This design was run with modified .lib files in place of the original ASAP7 PDK's. Gate delays, capacitances and power were changed (see the excerpt below), so these are not the results of the original ASAP7. The PDK's .lef, .gds and wire RC files are unchanged.

--- config.mk ---
export PLATFORM = asap7
export DESIGN_NAME = fetch_ctrl
export DESIGN_NICKNAME = d
export VERILOG_FILES = /design/src/rtl/fetch_ctrl_pkg.sv /design/src/rtl/fetch_ctrl_redirect_sel.sv /design/src/rtl/fetch_ctrl.sv
export SDC_FILE = /design/constraint.sdc
export NUM_CORES = 1
export LEC_CHECK = 0
export BUFFER_PORTS_ARGS = -buffer_cell BUFx2_ASAP7_75t_R
export CORE_ASPECT_RATIO = 0.5
export CORE_MARGIN = 1
export CORE_UTILIZATION = 55
export CORNER = TC
export CTS_BUF_LIST = BUFx16f_ASAP7_75t_R
export DETAILED_ROUTE_END_ITERATION = 8
export GPL_TIMING_DRIVEN = 0
export PLACE_DENSITY = 0.88
export REMOVE_ABC_BUFFERS = 1
export SLEW_MARGIN = 30
export SYNTH_ARGS = -nofsm -noshare
export SYNTH_HDL_FRONTEND = slang
export SYNTH_SLANG_ARGS = --single-unit
export TC_NLDM_LIB_FILES = /design/modified/asap7sc7p5t_AO_RVT_TT_nldm_211120.lib /design/modified/asap7sc7p5t_INVBUF_RVT_TT_nldm_220122.lib /design/modified/asap7sc7p5t_OA_RVT_TT_nldm_211120.lib /design/modified/asap7sc7p5t_SIMPLE_RVT_TT_nldm_211120.lib /design/modified/asap7sc7p5t_SEQ_RVT_TT_nldm_220123.lib
--- constraint.sdc ---
# times in ps, capacitances in fF
create_clock -name clk -period 375 [get_ports clk]
set_input_delay 56.25 -clock clk [delete_from_list [all_inputs] [get_ports clk]]
set_output_delay 56.25 -clock clk [all_outputs]
set_load 2 [all_outputs]
--- src/rtl/fetch_ctrl_pkg.sv ---
// rtl/fetch_ctrl_pkg.sv - shared types and constants for the fetch sequencer
package fetch_ctrl_pkg;

  typedef enum logic [1:0] {
    ST_BOOT,
    ST_RUN,
    ST_HOLD,
    ST_HALT
  } state_t;

  // Ascending priority, so "higher priority" is a plain numeric compare.
  typedef enum logic [2:0] {
    RK_NONE = 3'd0,
    RK_JMP  = 3'd1,
    RK_BR   = 3'd2,
    RK_HALT = 3'd3,
    RK_EXC  = 3'd4
  } kind_t;

  localparam logic [31:0] DEFAULT_EXC_VECTOR = 32'h0000_0180;

endpackage

--- src/rtl/fetch_ctrl_redirect_sel.sv ---
// rtl/fetch_ctrl_redirect_sel.sv - picks the highest-priority redirect request this cycle
module redirect_sel
  import fetch_ctrl_pkg::*;
#(
  parameter logic [31:0] EXC_VECTOR = DEFAULT_EXC_VECTOR
) (
  input  logic        exc,
  input  logic        halt,
  input  logic        br_taken,
  input  logic [31:0] br_target,
  input  logic        jmp,
  input  logic [31:0] jmp_target,
  input  logic        stall,
  output kind_t       kind,
  output logic [31:0] target
);

  always_comb begin
    kind   = RK_NONE;
    target = '0;
    if (exc) begin
      kind   = RK_EXC;
      target = EXC_VECTOR;
    end else if (halt) begin
      kind = RK_HALT;
    end else if (br_taken) begin
      kind   = RK_BR;
      target = br_target;
    end else if (jmp && !stall) begin
      // A stalled jump is not a request yet; ID presents it again.
      kind   = RK_JMP;
      target = jmp_target;
    end
  end

endmodule

--- src/rtl/fetch_ctrl.sv ---
// rtl/fetch_ctrl.sv - fetch-stage sequencer: boot delay, redirect arbitration, freeze hold, halt
module fetch_ctrl
  import fetch_ctrl_pkg::*;
#(
  parameter int unsigned BOOT_CYCLES = 2,
  parameter logic [31:0] EXC_VECTOR  = DEFAULT_EXC_VECTOR
) (
  input  logic        clk,
  input  logic        rstn,
  input  logic        i_FetchCtrl_stall,
  input  logic        i_FetchCtrl_freeze,
  input  logic        i_FetchCtrl_exc,
  input  logic        i_FetchCtrl_halt,
  input  logic        i_FetchCtrl_br_taken,
  input  logic [31:0] i_FetchCtrl_br_target,
  input  logic        i_FetchCtrl_jmp,
  input  logic [31:0] i_FetchCtrl_jmp_target,
  output logic        o_FetchCtrl_pause,
  output logic        o_FetchCtrl_we,
  output logic [31:0] o_FetchCtrl_PC,
  output logic        o_FetchCtrl_flush_if,
  output logic        o_FetchCtrl_flush_id,
  output logic        o_FetchCtrl_halted
);

  localparam int CW = (BOOT_CYCLES > 1) ? $clog2(BOOT_CYCLES + 1) : 1;

  state_t        state;
  logic [CW-1:0] boot_cnt;
  kind_t         pend_kind;
  logic [31:0]   pend_target;
  kind_t         sel_kind;
  logic [31:0]   sel_target;
  kind_t         apply_kind;
  logic [31:0]   apply_target;

  redirect_sel #(.EXC_VECTOR(EXC_VECTOR)) u_sel (
    .exc        (i_FetchCtrl_exc),
    .halt       (i_FetchCtrl_halt),
    .br_taken   (i_FetchCtrl_br_taken),
    .br_target  (i_FetchCtrl_br_target),
    .jmp        (i_FetchCtrl_jmp),
    .jmp_target (i_FetchCtrl_jmp_target),
    .stall      (i_FetchCtrl_stall),
    .kind       (sel_kind),
    .target     (sel_target)
  );

  // In HOLD the pending request wins unless a strictly higher one arrives.
  always_comb begin
    apply_kind   = sel_kind;
    apply_target = sel_target;
    if (state == ST_HOLD && !(sel_kind > pend_kind)) begin
      apply_kind   = pend_kind;
      apply_target = pend_target;
    end
  end

  always_comb begin
    o_FetchCtrl_pause    = 1'b1;
    o_FetchCtrl_we       = 1'b0;
    o_FetchCtrl_PC       = '0;
    o_FetchCtrl_flush_if = 1'b0;
    o_FetchCtrl_flush_id = 1'b0;
    o_FetchCtrl_halted   = (state == ST_HALT);
    if ((state == ST_RUN || state == ST_HOLD) && !i_FetchCtrl_freeze) begin
      case (apply_kind)
        RK_EXC, RK_BR: begin
          o_FetchCtrl_pause    = 1'b0;
          o_FetchCtrl_we       = 1'b1;
          o_FetchCtrl_PC       = apply_target;
          o_FetchCtrl_flush_if = 1'b1;
          o_FetchCtrl_flush_id = 1'b1;
        end
        RK_JMP: begin
          o_FetchCtrl_pause    = 1'b0;
          o_FetchCtrl_we       = 1'b1;
          o_FetchCtrl_PC       = apply_target;
          o_FetchCtrl_flush_if = 1'b1;
        end
        RK_HALT: o_FetchCtrl_flush_if = 1'b1;
        default: o_FetchCtrl_pause = i_FetchCtrl_stall;
      endcase
    end
  end

  always_ff @(posedge clk or negedge rstn) begin
    if (!rstn) begin
      state       <= ST_BOOT;
      boot_cnt    <= CW'(BOOT_CYCLES);
      pend_kind   <= RK_NONE;
      pend_target <= '0;
    end else begin
      case (state)
        ST_BOOT: begin
          if (boot_cnt <= CW'(1)) state <= ST_RUN;
          else boot_cnt <= boot_cnt - CW'(1);
        end
        ST_RUN: begin
          if (i_FetchCtrl_freeze) begin
            if (sel_kind != RK_NONE) begin
              pend_kind   <= sel_kind;
              pend_target <= sel_target;
              state       <= ST_HOLD;
            end
          end else if (sel_kind == RK_HALT) begin
            state <= ST_HALT;
          end
        end
        ST_HOLD: begin
          if (i_FetchCtrl_freeze) begin
            if (sel_kind > pend_kind) begin
              pend_kind   <= sel_kind;
              pend_target <= sel_target;
            end
          end else begin
            pend_kind   <= RK_NONE;
            pend_target <= '0;
            state       <= (apply_kind == RK_HALT) ? ST_HALT : ST_RUN;
          end
        end
        ST_HALT: state <= ST_HALT;
        default: state <= ST_BOOT;
      endcase
    end
  end

endmodule

--- asap7_excerpts/config.mk ---
# Excerpt of asap7/config.mk
# A value set with ?= is a default, which the design's own settings replace.
export DONT_USE_CELLS          = *x1p*_ASAP7* *xp*_ASAP7*
export DONT_USE_CELLS          += SDF* ICG*
export IO_PLACER_H             ?= M4
export IO_PLACER_V             ?= M5
export PLACE_DENSITY ?= 0.60
export MIN_ROUTING_LAYER       ?= M2
export MIN_CLK_ROUTING_LAYER   ?= M4
export MAX_ROUTING_LAYER       ?= M7
--- asap7_excerpts/tech.lef ---
# Excerpt of asap7/lef/asap7_tech_1x_201209.lef
LAYER M2
  TYPE ROUTING ;
  DIRECTION HORIZONTAL ;
  WIDTH 0.018 ;
  PITCH 0.045 0.036 ;
END M2
LAYER M3
  TYPE ROUTING ;
  DIRECTION VERTICAL ;
  PITCH 0.036 ;
  WIDTH 0.018 ;
END M3
LAYER M4
  TYPE ROUTING ;
  DIRECTION HORIZONTAL ;
  PITCH 0.048 ;
  WIDTH 0.024 ;
END M4
LAYER M5
  TYPE ROUTING ;
  DIRECTION VERTICAL ;
  PITCH 0.048 ;
  WIDTH 0.024 ;
END M5
LAYER M6
  TYPE ROUTING ;
  DIRECTION HORIZONTAL ;
  PITCH 0.064 ;
  WIDTH 0.032 ;
END M6
LAYER M7
  TYPE ROUTING ;
  DIRECTION VERTICAL ;
  PITCH 0.064 ;
  WIDTH 0.032 ;
  TYPE ROUTING ;
  DIRECTION VERTICAL ;
END M7
# Excerpt of asap7/lef/asap7sc7p5t_28_R_1x_220121a.lef
SITE asap7sc7p5t
  CLASS CORE ;
  SIZE 0.054 BY 0.270 ;
END asap7sc7p5t
--- asap7_excerpts/setRC.tcl ---
# Excerpt of asap7/setRC.tcl
# kohm/um and fF/um, for estimates until the routed wires are extracted.
set_layer_rc -layer M2 -resistance 4.62311E-02 -capacitance 1.84542E-01
set_layer_rc -layer M3 -resistance 3.63251E-02 -capacitance 1.53955E-01
set_layer_rc -layer M4 -resistance 2.03083E-02 -capacitance 1.89434E-01
set_layer_rc -layer M5 -resistance 1.93005E-02 -capacitance 1.71593E-01
set_layer_rc -layer M6 -resistance 1.18619E-02 -capacitance 1.76146E-01
set_layer_rc -layer M7 -resistance 1.25311E-02 -capacitance 1.47030E-01
set_wire_rc -signal -resistance 3.23151E-02 -capacitance 1.73323E-01
set_wire_rc -clock -resistance 5.13971E-02 -capacitance 1.44549E-01
--- asap7_excerpts/modified/cells.lib ---
/* modified .lib: these are not the original PDK's values */
/* Excerpt of the modified library that the flow read. Cells: for some kinds of gate, the type with
   the most total area after synthesis of run 1. Some cells of the worst setup path after layout of
   run 1 are included. Delay tables are given for some arcs of that path, cut to the rows and
   columns near its slews and loads. Where several tables fit an arc's edges, the slowest sets its
   delay; tables that set no delay on this path are left out. Further tables are examples, with
   their first few index points only. All files have the units and conditions of the first. Other
   cells, attributes and tables are omitted. */
/* /design/modified/asap7sc7p5t_AO_RVT_TT_nldm_211120.lib (modified) */
library (asap7sc7p5t_AO_RVT_TT_nldm_211120) {
  delay_model : table_lookup;
  capacitive_load_unit (1,ff);
  leakage_power_unit : "1pW";
  time_unit : "1ps";
  voltage_unit : "1V";
  nom_voltage : 0.7;
  lu_table_template (delay_template_7x7_x1) {
    variable_1 : input_net_transition;
    variable_2 : total_output_net_capacitance;
  }
  power_lut_template (power_template_7x7_x1) {
    variable_1 : input_transition_time;
    variable_2 : total_output_net_capacitance;
  }
  cell (AO21x1_ASAP7_75t_R) {
    area : 0.08748;
    leakage_power () {
      value : 194.133;
    }
    pin (Y) {
      direction : output;
      function : "(A1 * A2) + (B)";
      max_capacitance : 46.08;
      internal_power () {
        related_pin : "B";
        when : "(!A1 * !A2)";
        rise_power (power_template_7x7_x1) {
          index_1 ("5, 10, 20");
          index_2 ("0.72, 1.44, 2.88");
          values ( \
            "0.161715, 0.168202, 0.173512", \
            "0.155059, 0.161179, 0.166685", \
            "0.148538, 0.153696, 0.160643" \
          );
        }
      }
    }
    pin (A1) {
      direction : input;
      capacitance : 0.511543;
    }
    pin (A2) {
      direction : input;
      capacitance : 0.524418;
    }
    pin (B) {
      direction : input;
      capacitance : 0.525078;
    }
  }
  cell (AOI21x1_ASAP7_75t_R) {
    area : 0.11664;
    pin (Y) {
      direction : output;
      function : "(!A1 * !B) + (!A2 * !B)";
      max_capacitance : 23.04;
      timing () {
        related_pin : "A2";
        timing_sense : negative_unate;
        timing_type : combinational;
        cell_rise (delay_template_7x7_x1) {
          index_1 ("10, 20");
          index_2 ("1.44, 2.88, 5.76, 11.52");
          values ( \
            "14.054, 19.4938, 30.3407, 51.9504", \
            "16.6546, 22.1327, 32.9749, 54.5815" \
          );
        }
      }
    }
    pin (A1) {
      direction : input;
      capacitance : 1.02352;
    }
    pin (A2) {
      direction : input;
      capacitance : 0.886226;
    }
    pin (B) {
      direction : input;
      capacitance : 1.04362;
    }
  }
}
/* /design/modified/asap7sc7p5t_INVBUF_RVT_TT_nldm_220122.lib (modified) */
library (asap7sc7p5t_INVBUF_RVT_TT_nldm_211120) {
  lu_table_template (delay_template_7x7_x1) {
    variable_1 : input_net_transition;
    variable_2 : total_output_net_capacitance;
  }
  cell (BUFx2_ASAP7_75t_R) {
    area : 0.0729;
    leakage_power () {
      value : 226.467;
    }
    pin (Y) {
      direction : output;
      function : "A";
      max_capacitance : 92.16;
    }
    pin (A) {
      direction : input;
      capacitance : 0.432766;
    }
  }
  cell (BUFx6f_ASAP7_75t_R) {
    area : 0.1458;
    pin (Y) {
      direction : output;
      function : "A";
      max_capacitance : 184.32;
      timing () {
        related_pin : "A";
        timing_sense : positive_unate;
        timing_type : combinational;
        cell_rise (delay_template_7x7_x1) {
          index_1 ("10, 20, 40");
          index_2 ("2.88, 5.76, 11.52");
          values ( \
            "13.1359, 15.0691, 18.476", \
            "15.7804, 17.7058, 21.0985", \
            "19.7682, 21.7526, 25.1826" \
          );
        }
      }
    }
    pin (A) {
      direction : input;
      capacitance : 0.974325;
    }
  }
  cell (INVx1_ASAP7_75t_R) {
    area : 0.04374;
    leakage_power () {
      value : 67.5296;
    }
    pin (Y) {
      direction : output;
      function : "!A";
      max_capacitance : 46.08;
      timing () {
        related_pin : "A";
        timing_sense : negative_unate;
        timing_type : combinational;
        cell_rise (delay_template_7x7_x1) {
          index_1 ("5, 10, 20");
          index_2 ("0.72, 1.44");
          values ( \
            "6.56179, 9.34919", \
            "8.26439, 11.0351", \
            "11.0135, 14.5052" \
          );
        }
      }
    }
    pin (A) {
      direction : input;
      capacitance : 0.545537;
    }
  }
}
/* /design/modified/asap7sc7p5t_OA_RVT_TT_nldm_211120.lib (modified) */
library (asap7sc7p5t_OA_RVT_TT_nldm_211120) {
  lu_table_template (delay_template_7x7_x1) {
    variable_1 : input_net_transition;
    variable_2 : total_output_net_capacitance;
  }
  power_lut_template (power_template_7x7_x1) {
    variable_1 : input_transition_time;
    variable_2 : total_output_net_capacitance;
  }
  cell (OA211x2_ASAP7_75t_R) {
    area : 0.11664;
    leakage_power () {
      value : 202.811;
    }
    pin (Y) {
      direction : output;
      function : "(A1 * B * C) + (A2 * B * C)";
      max_capacitance : 92.16;
      timing () {
        related_pin : "C";
        timing_sense : positive_unate;
        timing_type : combinational;
        when : "(A1 * A2 * B)";
        cell_fall (delay_template_7x7_x1) {
          index_1 ("20, 40");
          index_2 ("1.44, 2.88");
          values ( \
            "40.8409, 44.7928", \
            "48.2808, 52.2268" \
          );
        }
      }
      internal_power () {
        related_pin : "C";
        when : "(!A1 * A2 * B)";
        rise_power (power_template_7x7_x1) {
          index_1 ("5, 10, 20");
          index_2 ("1.44, 2.88, 5.76");
          values ( \
            "0.213468, 0.220479, 0.229438", \
            "0.211232, 0.218402, 0.227976", \
            "0.209639, 0.216259, 0.225258" \
          );
        }
      }
    }
    pin (A1) {
      direction : input;
      capacitance : 0.507616;
    }
    pin (A2) {
      direction : input;
      capacitance : 0.537584;
    }
    pin (B) {
      direction : input;
      capacitance : 0.409564;
    }
    pin (C) {
      direction : input;
      capacitance : 0.420632;
    }
  }
}
/* /design/modified/asap7sc7p5t_SIMPLE_RVT_TT_nldm_211120.lib (modified) */
library (asap7sc7p5t_SIMPLE_RVT_TT_nldm_211120) {
  lu_table_template (delay_template_7x7_x1) {
    variable_1 : input_net_transition;
    variable_2 : total_output_net_capacitance;
  }
  cell (AND2x2_ASAP7_75t_R) {
    area : 0.08748;
    leakage_power () {
      value : 185.735;
    }
    pin (Y) {
      direction : output;
      function : "(A * B)";
      max_capacitance : 92.16;
      timing () {
        related_pin : "A";
        timing_sense : positive_unate;
        timing_type : combinational;
        cell_rise (delay_template_7x7_x1) {
          index_1 ("5, 10, 20");
          index_2 ("1.44, 2.88, 5.76");
          values ( \
            "14.9124, 17.6622, 22.4398", \
            "15.842, 18.5835, 23.3795", \
            "17.6136, 20.3504, 25.1342" \
          );
        }
      }
    }
    pin (A) {
      direction : input;
      capacitance : 0.405994;
    }
    pin (B) {
      direction : input;
      capacitance : 0.44211;
    }
  }
  cell (NAND2x1_ASAP7_75t_R) {
    area : 0.08748;
    leakage_power () {
      value : 108.57;
    }
    pin (Y) {
      direction : output;
      function : "(!A) + (!B)";
      max_capacitance : 46.08;
      timing () {
        related_pin : "A";
        timing_sense : negative_unate;
        timing_type : combinational;
        cell_rise (delay_template_7x7_x1) {
          index_1 ("5, 10, 20");
          index_2 ("0.72, 1.44");
          values ( \
            "6.12249, 7.87137", \
            "7.13457, 8.94086", \
            "9.29291, 11.0652" \
          );
        }
      }
    }
    pin (A) {
      direction : input;
      capacitance : 1.0892;
    }
    pin (B) {
      direction : input;
      capacitance : 1.08936;
    }
  }
  cell (NOR2x1_ASAP7_75t_R) {
    area : 0.08748;
    leakage_power () {
      value : 65.6502;
    }
    pin (Y) {
      direction : output;
      function : "(!A * !B)";
      max_capacitance : 46.08;
      timing () {
        related_pin : "A";
        timing_sense : negative_unate;
        timing_type : combinational;
        cell_rise (delay_template_7x7_x1) {
          index_1 ("5, 10");
          index_2 ("0.72, 1.44, 2.88");
          values ( \
            "5.98252, 7.79102, 11.3538", \
            "6.95173, 8.77451, 12.3558" \
          );
        }
      }
    }
    pin (A) {
      direction : input;
      capacitance : 1.12152;
    }
    pin (B) {
      direction : input;
      capacitance : 1.13924;
    }
  }
  cell (OR2x2_ASAP7_75t_R) {
    area : 0.08748;
    pin (Y) {
      direction : output;
      function : "(A) + (B)";
      max_capacitance : 92.16;
      timing () {
        related_pin : "B";
        timing_sense : positive_unate;
        timing_type : combinational;
        cell_fall (delay_template_7x7_x1) {
          index_1 ("20, 40");
          index_2 ("1.44, 2.88");
          values ( \
            "26.7753, 30.1312", \
            "32.6008, 36.0071" \
          );
        }
      }
    }
    pin (A) {
      direction : input;
      capacitance : 0.461112;
    }
    pin (B) {
      direction : input;
      capacitance : 0.473895;
    }
  }
  cell (OR3x1_ASAP7_75t_R) {
    area : 0.08748;
    leakage_power () {
      value : 93.8472;
    }
    pin (Y) {
      direction : output;
      function : "(A) + (B) + (C)";
      max_capacitance : 46.08;
    }
    pin (A) {
      direction : input;
      capacitance : 0.538273;
    }
    pin (B) {
      direction : input;
      capacitance : 0.503286;
    }
    pin (C) {
      direction : input;
      capacitance : 0.503547;
    }
  }
  cell (OR4x1_ASAP7_75t_R) {
    area : 0.10206;
    pin (Y) {
      direction : output;
      function : "(A) + (B) + (C) + (D)";
      max_capacitance : 46.08;
      timing () {
        related_pin : "B";
        timing_sense : positive_unate;
        timing_type : combinational;
        cell_fall (delay_template_7x7_x1) {
          index_1 ("10, 20, 40");
          index_2 ("2.88, 5.76");
          values ( \
            "45.1085, 55.9245", \
            "47.2346, 58.059", \
            "51.8087, 62.621" \
          );
        }
      }
    }
    pin (A) {
      direction : input;
      capacitance : 0.542519;
    }
    pin (B) {
      direction : input;
      capacitance : 0.502188;
    }
    pin (C) {
      direction : input;
      capacitance : 0.498477;
    }
    pin (D) {
      direction : input;
      capacitance : 0.516181;
    }
  }
  cell (TIEHIx1_ASAP7_75t_R) {
    area : 0.04374;
    leakage_power () {
      value : 0.78915;
    }
    pin (H) {
      direction : output;
      function : "1";
    }
  }
  cell (XNOR2x2_ASAP7_75t_R) {
    area : 0.16038;
    leakage_power () {
      value : 236.537;
    }
    pin (Y) {
      direction : output;
      function : "(A * B) + (!A * !B)";
      max_capacitance : 92.16;
      timing () {
        related_pin : "A";
        timing_sense : positive_unate;
        timing_type : combinational;
        when : "B";
        cell_rise (delay_template_7x7_x1) {
          index_1 ("5, 10");
          index_2 ("1.44, 2.88");
          values ( \
            "14.0768, 16.4524", \
            "14.819, 17.1943" \
          );
        }
      }
    }
    pin (A) {
      direction : input;
      capacitance : 0.807304;
    }
    pin (B) {
      direction : input;
      capacitance : 0.780489;
    }
  }
}
/* /design/modified/asap7sc7p5t_SEQ_RVT_TT_nldm_220123.lib (modified) */
library (asap7sc7p5t_SEQ_RVT_TT_nldm_220123) {
  lu_table_template (delay_template_7x7) {
    variable_1 : input_net_transition;
    variable_2 : total_output_net_capacitance;
  }
  power_lut_template (passive_power_template_7x1) {
    variable_1 : input_transition_time;
  }
  cell (DFFASRHQNx1_ASAP7_75t_R) {
    area : 0.37908;
    leakage_power () {
      value : 346.266;
    }
    pin (QN) {
      direction : output;
      function : "IQN";
      max_capacitance : 46.08;
      timing () {
        related_pin : "CLK";
        timing_sense : non_unate;
        timing_type : rising_edge;
        cell_fall (delay_template_7x7) {
          index_1 ("5, 10");
          index_2 ("1.44, 2.88");
          values ( \
            "45.9251, 53.1007", \
            "47.2877, 54.4669" \
          );
        }
      }
    }
    pin (CLK) {
      direction : input;
      capacitance : 0.509189;
      internal_power () {
        when : "(!D * !RESETN * !SETN * !QN)";
        rise_power (passive_power_template_7x1) {
          index_1 ("5, 10, 20");
          values ( \
            "0.427222, 0.422573, 0.414765" \
          );
        }
      }
    }
    pin (D) {
      direction : input;
      capacitance : 0.617847;
    }
    pin (RESETN) {
      direction : input;
      capacitance : 0.813769;
    }
    pin (SETN) {
      direction : input;
      capacitance : 1.1874;
    }
    ff (IQN,IQNN) {
      clear : "!SETN";
      clocked_on : "CLK";
      next_state : "!D";
      preset : "!RESETN";
    }
  }
}
The following results are with the modified .lib, not the original.
Word level (Yosys, flattened, before mapping):

Cells that the tools add are included.

* flip-flop bits (word level): 39
* output and inout bits: 37

* muxes and demuxes: 37
* reduce and logical (&&, ||, !) cells: 16
* bitwise gates (word level): 1
* $add $sub $neg: 1
* $lt $le $gt $ge: 2
* equality and inequality tests: 15

Operators by type and width (count)
* 32-bit 2-to-1 mux: 11
* 32-bit case mux with 2 select lines: 1
* 3-bit 2-to-1 mux: 8
* 2-bit 2-to-1 mux: 6
* 3-bit by 2-bit == test with 1-bit output, second input constant: 3
* 1-bit 2-to-1 mux: 8
* 2-bit case mux with 4 select lines: 1
* 4-bit AND reduction: 2
* 2-bit inequality test, second input constant: 3
* 3-bit by 2-bit inequality test with 1-bit output, second input constant: 2
* 3-bit case mux with 2 select lines: 1
* 2-bit == test, second input constant: 2
* 4-bit OR reduction: 1
* 3-bit by 1-bit == test with 1-bit output, second input constant: 1
* 3-bit == test, second input constant: 1
* 3-bit greater-than comparator: 1
* 1-bit logical AND: 3
* 1-bit logical NOT: 3
* 3-bit inequality test, second input constant: 1
* 3-bit nonzero test: 1
* 3-bit OR reduction: 1
* 2-bit by 1-bit == test with 1-bit output, second input constant: 1
* 2-bit by 1-bit <= comparator with 1-bit output, second input constant: 1
* 2-bit logical NOT: 1
* 8 further kinds: 8

Depth between registers and ports, before layout:

Gate-level depths: netlist of run 1.

* depth in word-level cells: 14
* depth in mapped cells: 10
* mapped depth without buffers: 6

Cells and area by module:

A second synthesis of run 1 with hierarchy kept.

* cell total of the unflattened synthesis: 432
* area, all modules: 51.497 um^2

Modules (own cells, without submodules)
* fetch_ctrl: times used 1, cells each 348, area each 42.880 um^2
* redirect_sel: times used 1, cells each 84, area each 8.617 um^2

Worst setup path after synthesis of run 1:

Ideal clock, no wire load.

* kind: in2out
* from: input i_FetchCtrl_br_taken
* to: output o_FetchCtrl_flush_if
* data arrival time: 283.2 ps
* slack: 35.6 ps
* stages: 8
* cell sequence: BUFx6f > OA211x2 > OR4x1 > OR2x2 > AOI21x1 > OA21x2 > BUFx6f > OA31x2

* word-level cells in the longest chain between the ends: 11
* elaborated cells between the ends (all ways): 14
* those cells by class: 1 x order compare; 4 x eq/ne; 6 x mux; 3 x reduce/logical

Ends and longest elaborated chain
* start: declaration: line fetch_ctrl.sv:14 `input logic i_FetchCtrl_br_taken,`
* 3-bit 2-to-1 mux (*): line fetch_ctrl_redirect_sel.sv:26 `end else if (br_taken) begin`
* 3-bit 2-to-1 mux (*): line fetch_ctrl_redirect_sel.sv:24 `end else if (halt) begin`
* 3-bit 2-to-1 mux (*): line fetch_ctrl_redirect_sel.sv:21 `if (exc) begin`
* 3-bit greater-than comparator: line fetch_ctrl.sv:53 `if (state == ST_HOLD && !(sel_kind > pend_kind)) begin`
* 1-bit logical NOT: line fetch_ctrl.sv:53
* 1-bit logical AND: line fetch_ctrl.sv:53
* 3-bit 2-to-1 mux (*): line fetch_ctrl.sv:53
* 3-bit by 2-bit == test with 1-bit output (tied with other cells): line fetch_ctrl.sv:67 `case (apply_kind)`
* 4-bit OR reduction (no line) (*)
* 1-bit 2-to-1 mux (*): line fetch_ctrl.sv:67
* 1-bit 2-to-1 mux (*): line fetch_ctrl.sv:66 `if ((state == ST_RUN || state == ST_HOLD) && !i_FetchCtrl_freeze) begin`
* end: declaration: line fetch_ctrl.sv:21 `output logic o_FetchCtrl_flush_if,`

Every way passes the cells marked *; elsewhere a longest branch is shown, timed or not.

Worst setup path in the final report of run 1:

* from: register pend_kind[2]
* to: output o_FetchCtrl_PC[30]

* word-level cells in the longest chain between the ends: 8
* elaborated cells between the ends (all ways): 11
* those cells by class: 1 x order compare; 3 x eq/ne; 4 x mux; 3 x reduce/logical

Ends and longest elaborated chain
* start: declaration: line fetch_ctrl.sv:30 `kind_t pend_kind;`
* start signal: assignment: line fetch_ctrl.sv:102 `pend_kind <= sel_kind;`
* start signal: assignment: line fetch_ctrl.sv:113 `pend_kind <= sel_kind;`
* 3-bit greater-than comparator: line fetch_ctrl.sv:53
* 1-bit logical NOT: line fetch_ctrl.sv:53
* 1-bit logical AND: line fetch_ctrl.sv:53
* 3-bit 2-to-1 mux: line fetch_ctrl.sv:53
* 3-bit == test (tied with other cells): line fetch_ctrl.sv:67
* 3-bit OR reduction (no line)
* 32-bit 2-to-1 mux (*): line fetch_ctrl.sv:67
* 32-bit 2-to-1 mux (*): line fetch_ctrl.sv:66
* end: declaration: line fetch_ctrl.sv:20 `output logic [31:0] o_FetchCtrl_PC,`

Marks and branches as above.

The excerpt's cells in the synthesized netlist of run 1:

Instances and area
* DFFASRHQNx1: count 39, total area 14.784 um^2
* OA211x2: count 101, total area 11.781 um^2
* AO21x1: count 77, total area 6.736 um^2
* AND2x2: count 39, total area 3.412 um^2
* BUFx2: count 45, total area 3.280 um^2
* INVx1: count 41, total area 1.793 um^2
* BUFx6f: count 5, total area 0.729 um^2
* NOR2x1: count 8, total area 0.700 um^2
* OR3x1: count 5, total area 0.437 um^2
* AOI21x1: count 3, total area 0.350 um^2
* NAND2x1: count 4, total area 0.350 um^2
* OR2x2: count 3, total area 0.262 um^2
* XNOR2x2: count 1, total area 0.160 um^2
* OR4x1: count 1, total area 0.102 um^2
* TIEHIx1: count 1, total area 0.044 um^2
* other types (11): count 94, total area 10.366 um^2
* all cells: count 467, total area 55.287 um^2

Worst setup path after layout of run 1, arc by arc:

Loads are pin plus wire capacitance. Wire resistance can move a delay away from a plain table lookup.

* kind: reg2out
* clock arrival at the launching flip-flop: 31.4 ps

Arcs
* DFFASRHQNx1: arc CLK->QN, edge in and out rise->fall, wire delay to the input 0.0 ps, input transition 8.9 ps, load capacitance 2.04 fF, arc delay 49.9 ps, arrival at the output 81.2 ps
* OA211x2: arc C->Y, edge in and out fall->fall, wire delay to the input 0.3 ps, input transition 26.0 ps, load capacitance 1.24 fF, arc delay 42.5 ps, arrival at the output 124.0 ps
* OR4x1: arc B->Y, edge in and out fall->fall, wire delay to the input 0.1 ps, input transition 14.1 ps, load capacitance 2.96 fF, arc delay 46.2 ps, arrival at the output 170.2 ps
* OR2x2: arc B->Y, edge in and out fall->fall, wire delay to the input 0.1 ps, input transition 29.4 ps, load capacitance 2.31 fF, arc delay 31.5 ps, arrival at the output 201.8 ps
* AOI21x1: arc A2->Y, edge in and out fall->rise, wire delay to the input 0.1 ps, input transition 14.3 ps, load capacitance 3.48 fF, arc delay 22.8 ps, arrival at the output 224.8 ps
* OA21x2: arc A1->Y, edge in and out rise->rise, wire delay to the input 0.3 ps, input transition 38.5 ps, load capacitance 3.57 fF, arc delay 34.9 ps, arrival at the output 260.1 ps
* BUFx6f: arc A->Y, edge in and out rise->rise, wire delay to the input 0.5 ps, input transition 21.5 ps, load capacitance 4.80 fF, arc delay 17.2 ps, arrival at the output 277.8 ps
* OA211x2: arc A2->Y, edge in and out rise->rise, wire delay to the input 0.4 ps, input transition 9.6 ps, load capacitance 0.68 fF, arc delay 23.9 ps, arrival at the output 302.1 ps
* BUFx2: arc A->Y, edge in and out rise->rise, wire delay to the input 0.1 ps, input transition 12.2 ps, load capacitance 2.31 fF, arc delay 17.2 ps, arrival at the output 319.4 ps

* data arrival time: 319.6 ps
* data required time: 318.8 ps
* slack: -0.9 ps

The following results are with the modified .lib, not the original.
==> flow_metrics.env, run 1 <==
export IMPL_clockPowerShare=0.245
export IMPL_hold_viol=0
export IMPL_grt_max_degree=61
export IMPL_diodes=0
export IMPL_dp_hpwl_um=872
export IMPL_cts_sinks=39
export IMPL_io_pins=109
export IMPL_top_usage_layer="M2"
export IMPL_max_freq_mhz=2660
export IMPL_p_sw_frac=0.286
export IMPL_routed_wl_mm=1.68
export IMPL_setup_slack_ps=-0.882
export IMPL_clkSlewWorstSetupHoldPaths_ps=11
export IMPL_ys_types=26
export IMPL_hp_class="in -> async"
export IMPL_globalRoute_totalOverflow=0
export IMPL_worstSetupStartpointType="flop"
export IMPL_root_buffer="BUFx16f"
export IMPL_m2_length_um=454
export IMPL_final_common_cell="OA211x2"
export IMPL_syn_area_um2=55.3
export IMPL_dp_worst_setup_slack_ps=-133
export IMPL_cts_hold_buf=0
export IMPL_coreArea_um2=95.5
export IMPL_route_m4_wl_um=301
export IMPL_vias=5669
export IMPL_timing_final_crit_period_ps=376
export IMPL_power_frac_seq=0.333
export IMPL_die_y_um=9.09
export IMPL_period_share=1.00
export IMPL_drive_above_1_share=0.524
export IMPL_maxSlewViolCount=0
export IMPL_rr_worst_depth=8
export IMPL_dp_cells=609
export IMPL_area_growth_pct=26.8
export IMPL_grt_pass1_vias=4977
export IMPL_worst_path_max_fanout=5
export IMPL_clockBufferDepth=2
export IMPL_rrSetupSlack_ps=22
export IMPL_avgRoutedWirePerCell_um=2.58
export IMPL_finish_utilization=0.734
export IMPL_synth_seq_cells=39
export IMPL_postSynthCellCount=467
export IMPL_m3_usage=0.261
export IMPL_gp_congestion=0.528
export IMPL_use_m2=0.273
export IMPL_status="complete, but fails checks"
export IMPL_setup_viol=6
export IMPL_cts_buffers=5
export IMPL_vdd_drop_max_uv=4240
export IMPL_most_common_layout_cells="102 x OA211x2, 78 x BUFx2, 75 x AO21x1, 40 x INVx1"
export IMPL_r2r_start="pend_kind[1]$_DFFE_PN0P_"
export IMPL_fin_nets=672
export IMPL_gr_usage_m4=0.0368
export IMPL_wl_m3_um=792
export IMPL_tightest_slew_ps=171
export IMPL_drc=0
export IMPL_p_int_w=0.000476
export IMPL_die_area_um2=147
export IMPL_r2r_end="pend_target[17]$_DFFE_PN0P_"
export IMPL_crit_required_ps=319
export IMPL_finClkSkew_ps=3.10
export IMPL_crit_type="reg -> out"
export IMPL_yosysSeqAreaShare=0.267
export IMPL_track_usage=0.128
export IMPL_viasPerCell=8.71
export IMPL_syn_area_per_cell_um2=0.118
export IMPL_combPwrFrac=0.422
export IMPL_ant_nets=0
export IMPL_rows=25
export IMPL_powerDensity_nw_per_um2=9520
export IMPL_power_switching_w=0.000191
export IMPL_tns_ps=-2.51
export IMPL_ys_warnings_count=1
export IMPL_end_kind="output port"
export IMPL_firstDrtPassIters=4
export IMPL_drt_iter0_drc=182
export IMPL_maxCapViolations=0
export IMPL_die_w_um=16.2
export IMPL_cts_tree="done"
export IMPL_start_util=0.579
export IMPL_p_leak_nw=103
export IMPL_grt_setup_unrepaired="true"
export IMPL_final_cells=651
export IMPL_port_buffers=108
export IMPL_h_tree_depth=2
export IMPL_grt_pass1_wl_mm=2.39
export IMPL_relSlewSlack=0.464
export IMPL_clk_latency_ps=33
export IMPL_arrival_ps=320
export IMPL_violations="setup timing"
-- cell families after synthesis --
family / count (synthesis) / synth area share
compound gates: 227 / 0.449
xor+xnor: 2 / 0.00580
buf+inv: 102 / 0.122
flops: 39 / 0.267
other cells: 1 / 0.000791
simple gates: 96 / 0.155
-- timing repair --
action,in CTS,in global routing
gates resized for setup,10,54
pin swaps,9,17
setup buffers,15,6
endpoints found under the setup margin,71,31
gates cloned,6,3
-- synthesized netlist by cell type, drive strengths merged --
cell       instances  share of area
AND2              39          0.062
AND3              34          0.054
AO21              77           0.12
AO22              32          0.076
AO221              1         0.0026
AO32               1         0.0021
AOI21              3         0.0063
BUF               60          0.088
DFFASRHQN         39           0.27
INV               42          0.033
NAND2              4         0.0063
NOR2               8          0.013
NOR3               2         0.0058
OA21               6          0.011
OA211            101           0.21
OA31               2         0.0079
OAI21              4         0.0084
OR2                3         0.0047
OR3                5         0.0079
OR4                1         0.0018
TIEHI              1        0.00079
XNOR2              1         0.0029
XOR2               1         0.0029
-- flip-flops by register name, summed over array words and instances, names as in the netlist --
name         cells
pend_kind        3
boot_cnt         2
state            2
pend_target     32
-- per-layer routing --
metal / share of wire / vias to the layer above
M7: 0 / -
M6: 0 / 0
M5: 0.077 / 0
M4: 0.18 / 146
M3: 0.47 / 759
M2: 0.27 / 2820
M1: - / 1944
-- metrics by stage --
step	total power [W]	hold slack [ps]	instance area, um2
after floorplan	0.000401	35.2	52.1
after global routing	0.000677	49.8	70.1
after global placement	0.000437	46.3	61.4
after CTS	0.000644	48.2	66.8
final	0.000667	48.3	70.1
after detailed placement	0.000443	48.3	62.3
-- power groups by stage --
stage	logic, W	registers [W]	clock network [W]
floorplan	0.000175	0.000226	0
global placement	0.000209	0.000227	0
detailed placement	0.000215	0.000228	0
CTS	0.000260	0.000222	0.000163
global route	0.000287	0.000223	0.000167
finish	0.000282	0.000222	0.000164
-- worst max-delay path, cell delays in order, from the launching register on --
cell	delay, ps
DFFASRHQNx1	50
OA211x2	43
OR4x1	46
OR2x2	32
AOI21x1	23
OA21x2	35
BUFx6f	17
OA211x2	24
BUFx2	17
-- area by class of cell --
class,instances,area (um2)
Clock buffer,5,1.60
Clock inverter,3,0.219
Fill cell,413,25.4
Inverter,42,1.87
Multi-Input combinational cell,332,35.1
Sequential cell,39,14.8
Tap cell,50,1.46
Tie cell,39,1.71
Timing Repair Buffer,141,13.4
-- worst max path at each step --
stage	startpoint	end	slack, ps	cells after the start
floorplan	i_FetchCtrl_halt	pend_kind[0]$_DFFE_PN0P_	-47	6
global placement	i_FetchCtrl_br_taken	o_FetchCtrl_PC[29]	-177	8
detailed placement	i_FetchCtrl_br_taken	o_FetchCtrl_PC[29]	-133	10
CTS	i_FetchCtrl_halt	o_FetchCtrl_PC[29]	0.5	11
global route	pend_kind[2]$_DFFE_PN0P_	o_FetchCtrl_PC[29]	-4	8
finish	pend_kind[2]$_DFFE_PN0P_	o_FetchCtrl_PC[30]	-0.9	8
Power figures use the tool's default switching activity.
==> inputs of run 2 (changes only) <==
--- a/constraint.sdc
+++ b/constraint.sdc
@@ -4,2 +4,2 @@
 set_output_delay 56.25 -clock clk [all_outputs]
-set_load 2 [all_outputs]
+set_load 0.5 [all_outputs]
The following results are with the modified .lib, not the original.
==> run 2 against run 1 <==
The flow now finishes without violations; combinational power is 3% lower; via count shrank 2.1%; sequential power about the same; worst setup slack better by 4.8 ps; first-iteration DRC count up 22%; maximum frequency rose by 1.3%; sequential share of layout area grew 0.58 points; clock skew shrank 0.36 ps; critical path type unchanged; largest cell class unchanged; largest power group unchanged.
==> flow_metrics.env, run 2 (synthesized netlist as in run 1, its figures left out) <==
export IMPL_nFillCells=445
export IMPL_rr_worst_depth=8
export IMPL_hold_viol=0
export IMPL_hp_class="reg -> reg"
export IMPL_drc=0
export IMPL_fin_total_pwr_w=0.000658
export IMPL_vias=5552
export IMPL_holdPathEnd="boot_cnt[1]$_DFFE_PN1P_"
export IMPL_maxSlewViolCount=0
export IMPL_wl_m3_um=762
export IMPL_setup_viol=0
export IMPL_drt_iter0_drc=222
export IMPL_firstDrtPassIters=4
export IMPL_coreArea_um2=95.5
export IMPL_h_tree_depth=2
export IMPL_grt_pass1_vias=4941
export IMPL_route_m4_wl_um=272
export IMPL_routed_wl_mm=1.59
export IMPL_m2_length_um=464
export IMPL_cts_sinks=39
export IMPL_tightest_slew_ps=173
export IMPL_arrival_ps=315
export IMPL_grt_pass1_wl_mm=2.34
export IMPL_cts_tree="done"
export IMPL_cts_buffers=5
export IMPL_crit_required_ps=319
export IMPL_dp_hpwl_um=872
export IMPL_rows=25
export IMPL_crit_type="reg -> out"
export IMPL_final_common_cell="BUFx2"
export IMPL_area_growth_pct=23.4
export IMPL_start_util=0.579
export IMPL_hp_start="boot_cnt[1]$_DFFE_PN1P_"
export IMPL_track_usage=0.126
export IMPL_max_freq_mhz=2700
export IMPL_r2r_end="pend_target[17]$_DFFE_PN0P_"
export IMPL_powerDensity_nw_per_um2=9650
export IMPL_avgRoutedWirePerCell_um=2.46
export IMPL_grt_max_degree=61
export IMPL_diodes=0
export IMPL_reg_top3="pend_target x32, pend_kind x3"
export IMPL_fin_nets=668
export IMPL_gp_congestion=0.528
export IMPL_period_share=0.989
export IMPL_worst_path_max_fanout=34
export IMPL_register_area_um2=14.8
export IMPL_relSlewSlack=0.458
export IMPL_vdd_drop_max_uv=4250
export IMPL_status="complete, no violations"
export IMPL_die_area_um2=147
export IMPL_timing_final_crit_period_ps=371
export IMPL_ant_nets=0
export IMPL_clkSlewWorstSetupHoldPaths_ps=10
export IMPL_r2r_start="pend_kind[1]$_DFFE_PN0P_"
export IMPL_min_delay_path_depth=1
export IMPL_most_common_layout_cells="107 x BUFx2, 102 x OA211x2, 76 x AO21x1, 40 x INVx1"
export IMPL_root_buffer="BUFx16f"
export IMPL_clockBufferDepth=2
export IMPL_finClkSkew_ps=2.73
export IMPL_drive_above_1_share=0.519
export IMPL_p_leak_nw=92.9
export IMPL_globalRoute_totalOverflow=0
export IMPL_port_buffers=108
export IMPL_viasPerCell=8.58
export IMPL_regMostFlops="pend_target"
export IMPL_rrSetupSlack_ps=25
export IMPL_die_w_um=16.2
export IMPL_end_kind="output port"
export IMPL_worstSetupStartpointType="flop"
export IMPL_holdWs_ps=48.6
export IMPL_die_y_um=9.09
export IMPL_maxCapViolations=0
export IMPL_multi_input_area_um2=34.9
export IMPL_clk_latency_ps=32
export IMPL_largest_register_ffs=32
export IMPL_io_pins=109
==> run 2: final cells by class <==
class                   count  area share
multi-input cells         331       0.512
flip-flops and latches     39       0.217
repair buffers            138       0.171
inverters                  42      0.0274
tie cells                  39      0.0250
clock buffers               5      0.0235
well taps                  50      0.0214
clock inverters             3     0.00321
==> run 2: timing repair <==
item                                    in CTS  in global routing
gates resized for setup                     10                  6
setup buffers                                8                 11
hold endpoints to repair                     0                  0
hold buffers                                 0                  0
pin swaps                                    9                  3
gates cloned                                 6                  1
endpoints found under the setup margin      71                 34
==> run 2: report_power, final <==
| group | switching [W] | internal [W] |
|---|---|---|
| clock | 0.0000549 | 0.000108 |
| sequential | 0.0000100 | 0.000212 |
| combinational | 0.000121 | 0.000152 |
| total | 0.000186 | 0.000472 |
==> run 2: worst max-delay path by stage <==
stage	from	slack, ps	to
finish	pend_kind[2]$_DFFE_PN0P_	4	o_FetchCtrl_PC[27]
CTS	i_FetchCtrl_br_taken	-1	o_FetchCtrl_PC[29]
global route	pend_kind[2]$_DFFE_PN0P_	-0.7	o_FetchCtrl_PC[28]
floorplan	i_FetchCtrl_halt	-47	pend_kind[0]$_DFFE_PN0P_
global placement	i_FetchCtrl_br_taken	-175	pend_target[17]$_DFFE_PN0P_
detailed placement	i_FetchCtrl_br_taken	-130	o_FetchCtrl_PC[29]
==> run 2: critical path, cell delays in order (launching register included) <==
cell and delay, ps:
DFFASRHQNx1 50, OA211x2 41, OR4x1 45, AO21x1 29, AO21x1 30, AND2x6 31, OA211x2 35, BUFx2 16
==> run 2: routing by layer <==
metal  vias to the layer above  share of wire  global-route usage
M1                        1935              -                   -
M2                        2820           0.29               0.276
M3                         684           0.48               0.257
M4                         111           0.17              0.0312
M5                           2          0.058              0.0483
M6                           0              0                   0
M7                           -              0                   0
==> run 2: stage by stage <==
stage / utilization / std cells / instance area (um2) / worst slack (ps) / setup TNS (ps)
4_1_cts: 0.692 / 631 / 66.1 / -0.953 / -0.953
2_1_floorplan: - / 445 / 52.1 / -46.9 / -2478
3_5_place_dp: 0.652 / 609 / 62.3 / -130 / -7685
6_report: 0.714 / 647 / 68.2 / 3.95 / 0
5_1_grt: 0.714 / 647 / 68.2 / -0.662 / -0.746
3_3_place_gp: 0.643 / 603 / 61.4 / -175 / -11701
==> inputs of run 3 (changes only) <==
- CORE_ASPECT_RATIO: 0.5 -> default
- REMOVE_ABC_BUFFERS: 1 -> default
The following results are with the modified .lib, not the original.
==> run 3 against run 2 <==
Critical path depth up 2; count of clock-buffer cells in the layout unchanged; utilization up 1.1 points; total power down 2.7%; wire length down 3.3%; clock power down 2%; register-to-register slack better by 62 ps; via count down 0.83%; flip-flop and latch count unchanged; worst setup slack worse by 3.9 ps; global-route usage up 0.16 points; first-iteration DRC count down 3.2%; critical endpoint is now o_FetchCtrl_PC[12].
==> flow_metrics.env, run 3 (synthesized netlist as in run 1, its figures left out) <==
export IMPL_gp_congestion=0.569
export IMPL_h_tree_depth=2
export IMPL_end_kind="output port"
export IMPL_tns_ps=0
export IMPL_cts_buffers=5
export IMPL_maxCapViolations=0
export IMPL_nFillCells=512
export IMPL_setup_viol=0
export IMPL_ant_nets=0
export IMPL_vdd_drop_max_uv=3550
export IMPL_reg_top3="pend_target x32, pend_kind x3"
export IMPL_track_usage=0.128
export IMPL_clockBufferDepth=2
export IMPL_root_buffer="BUFx16f"
export IMPL_powerDensity_nw_per_um2=9090
export IMPL_worst_path_max_fanout=5
export IMPL_register_area_um2=14.8
export IMPL_hold_viol=0
export IMPL_crit_family="compound AO/OA/AOI/OAI gates"
export IMPL_crit_type="reg -> out"
export IMPL_crit_buf_inv=3
export IMPL_drt_iter0_drc=215
export IMPL_start_util=0.569
export IMPL_max_stage_delay_ps=49
export IMPL_avgRoutedWirePerCell_um=2.19
export IMPL_viasPerCell=7.84
export IMPL_finish_utilization=0.726
export IMPL_largest_register_ffs=32
export IMPL_port_buffers=105
export IMPL_fin_area_um2=70.5
export IMPL_relSlewSlack=0.498
export IMPL_period_share=1.00
export IMPL_drc=0
export IMPL_diodes=0
export IMPL_cts_tree="done"
export IMPL_worstSetupStartpointType="flop"
export IMPL_coreArea_um2=97.1
export IMPL_hp_class="reg -> reg"
export IMPL_rows=36
export IMPL_clkSlewWorstSetupHoldPaths_ps=9
export IMPL_fin_nets=701
export IMPL_dp_cells=682
export IMPL_die_w_um=12.0
export IMPL_final_cells=702
export IMPL_max_freq_mhz=2670
export IMPL_r2r_start="pend_kind[1]$_DFFE_PN0P_"
export IMPL_globalRoute_totalOverflow=0
export IMPL_crit_required_ps=319
export IMPL_regMostFlops="pend_target"
export IMPL_status="complete, no violations"
export IMPL_arrival_ps=319
export IMPL_firstDrtPassIters=4
export IMPL_critPathSlowestCell="OR4x1"
export IMPL_hp_start="boot_cnt[1]$_DFFE_PN1P_"
export IMPL_multi_input_area_um2=33.8
export IMPL_area_growth_pct=27.4
export IMPL_grt_max_degree=40
export IMPL_place_area_um2=66.7
export IMPL_p_leak_nw=98.5
export IMPL_grt_setup_unrepaired="true"
export IMPL_die_y_um=12.0
export IMPL_finClkSkew_ps=2.01
export IMPL_critPathLaunch="pend_kind[2]$_DFFE_PN0P_"
export IMPL_dp_hpwl_mm=1.09
export IMPL_final_common_cell="BUFx2"
export IMPL_maxSlewViolCount=0
export IMPL_vias=5506
export IMPL_cts_sinks=39
export IMPL_drive_above_1_share=0.537
export IMPL_die_area_um2=145
export IMPL_clk_latency_ps=32
export IMPL_most_common_layout_cells="116 x BUFx2, 101 x OA211x2, 77 x AO21x1, 49 x BUFx3, 42 x INVx1"
export IMPL_tightest_slew_ps=161
export IMPL_routed_wl_mm=1.54
export IMPL_io_pins=109
export IMPL_cp_cell_sequence="OA211x2 > OR4x1 > OR2x2 > AND3x1 > OA21x2 > BUFx6f > BUFx6f > OA211x2 > BUFx3"
export IMPL_grt_pass1_vias=5203
export IMPL_grt_pass1_wl_mm=2.45
export IMPL_timing_final_crit_period_ps=375
export IMPL_fin_total_pwr_w=0.000640
[run 3: power by group]
part	total [W]	switching (W)	internal [W]
clock network	0.000159	0.0000526	0.000106
logic	0.000260	0.000110	0.000150
registers	0.000222	0.00000938	0.000212
total	0.000640	0.000172	0.000469
[run 3: per-layer routing]
metal	GRT usage	vias up	wire [um]
M1	-	1991	-
M2	0.265	2816	429
M3	0.260	601	766
M4	0.0502	98	260
M5	0.0488	0	82
M6	0	0	0
M7	0	-	0
[run 3: what timing repair did]
| action | 4_1_cts | 5_1_grt |
|---|---|---|
| resized for setup | 46 | 0 |
| hold buffers | 0 | 0 |
| gates cloned | 3 | 0 |
| setup endpoints to repair | 35 | 35 |
| pin swaps | 10 | 8 |
| setup buffers | 8 | 2 |
| hold endpoints to repair | 0 | 0 |
[run 3: final timing paths]
path | to | slack, ps | cells past startpoint
max | o_FetchCtrl_PC[12] | 0.04 | 9
max in group asynchronous | boot_cnt[1]$_DFFE_PN1P_ | 260 | 1
min | boot_cnt[1]$_DFFE_PN1P_ | 48 | 1
min reg2reg | boot_cnt[1]$_DFFE_PN1P_ | 48 | 1
max reg2reg | pend_target[11]$_DFFE_PN0P_ | 86 | 9
min in group asynchronous | pend_target[1]$_DFFE_PN0P_ | 60 | 1
[run 3: stage by stage]
step / hold WS [ps] / setup slack, ps
floorplan: 35.2 / 39.6
global route: 49.3 / -5.45
detailed placement: 47.6 / 3.88
finish: 47.8 / 0.0368
CTS: 47.7 / -9.82
global placement: 45.8 / 7.09
[run 3: area by class of cell]
type                    count  share of cell area
plain buffers              59              0.0677
clock buffers               5              0.0228
clock inverters             3             0.00228
inverters                  42              0.0263
multi-input cells         325               0.480
flip-flops and latches     39               0.210
well taps                  72              0.0298
tie cells                  39              0.0242
repair buffers            118               0.138
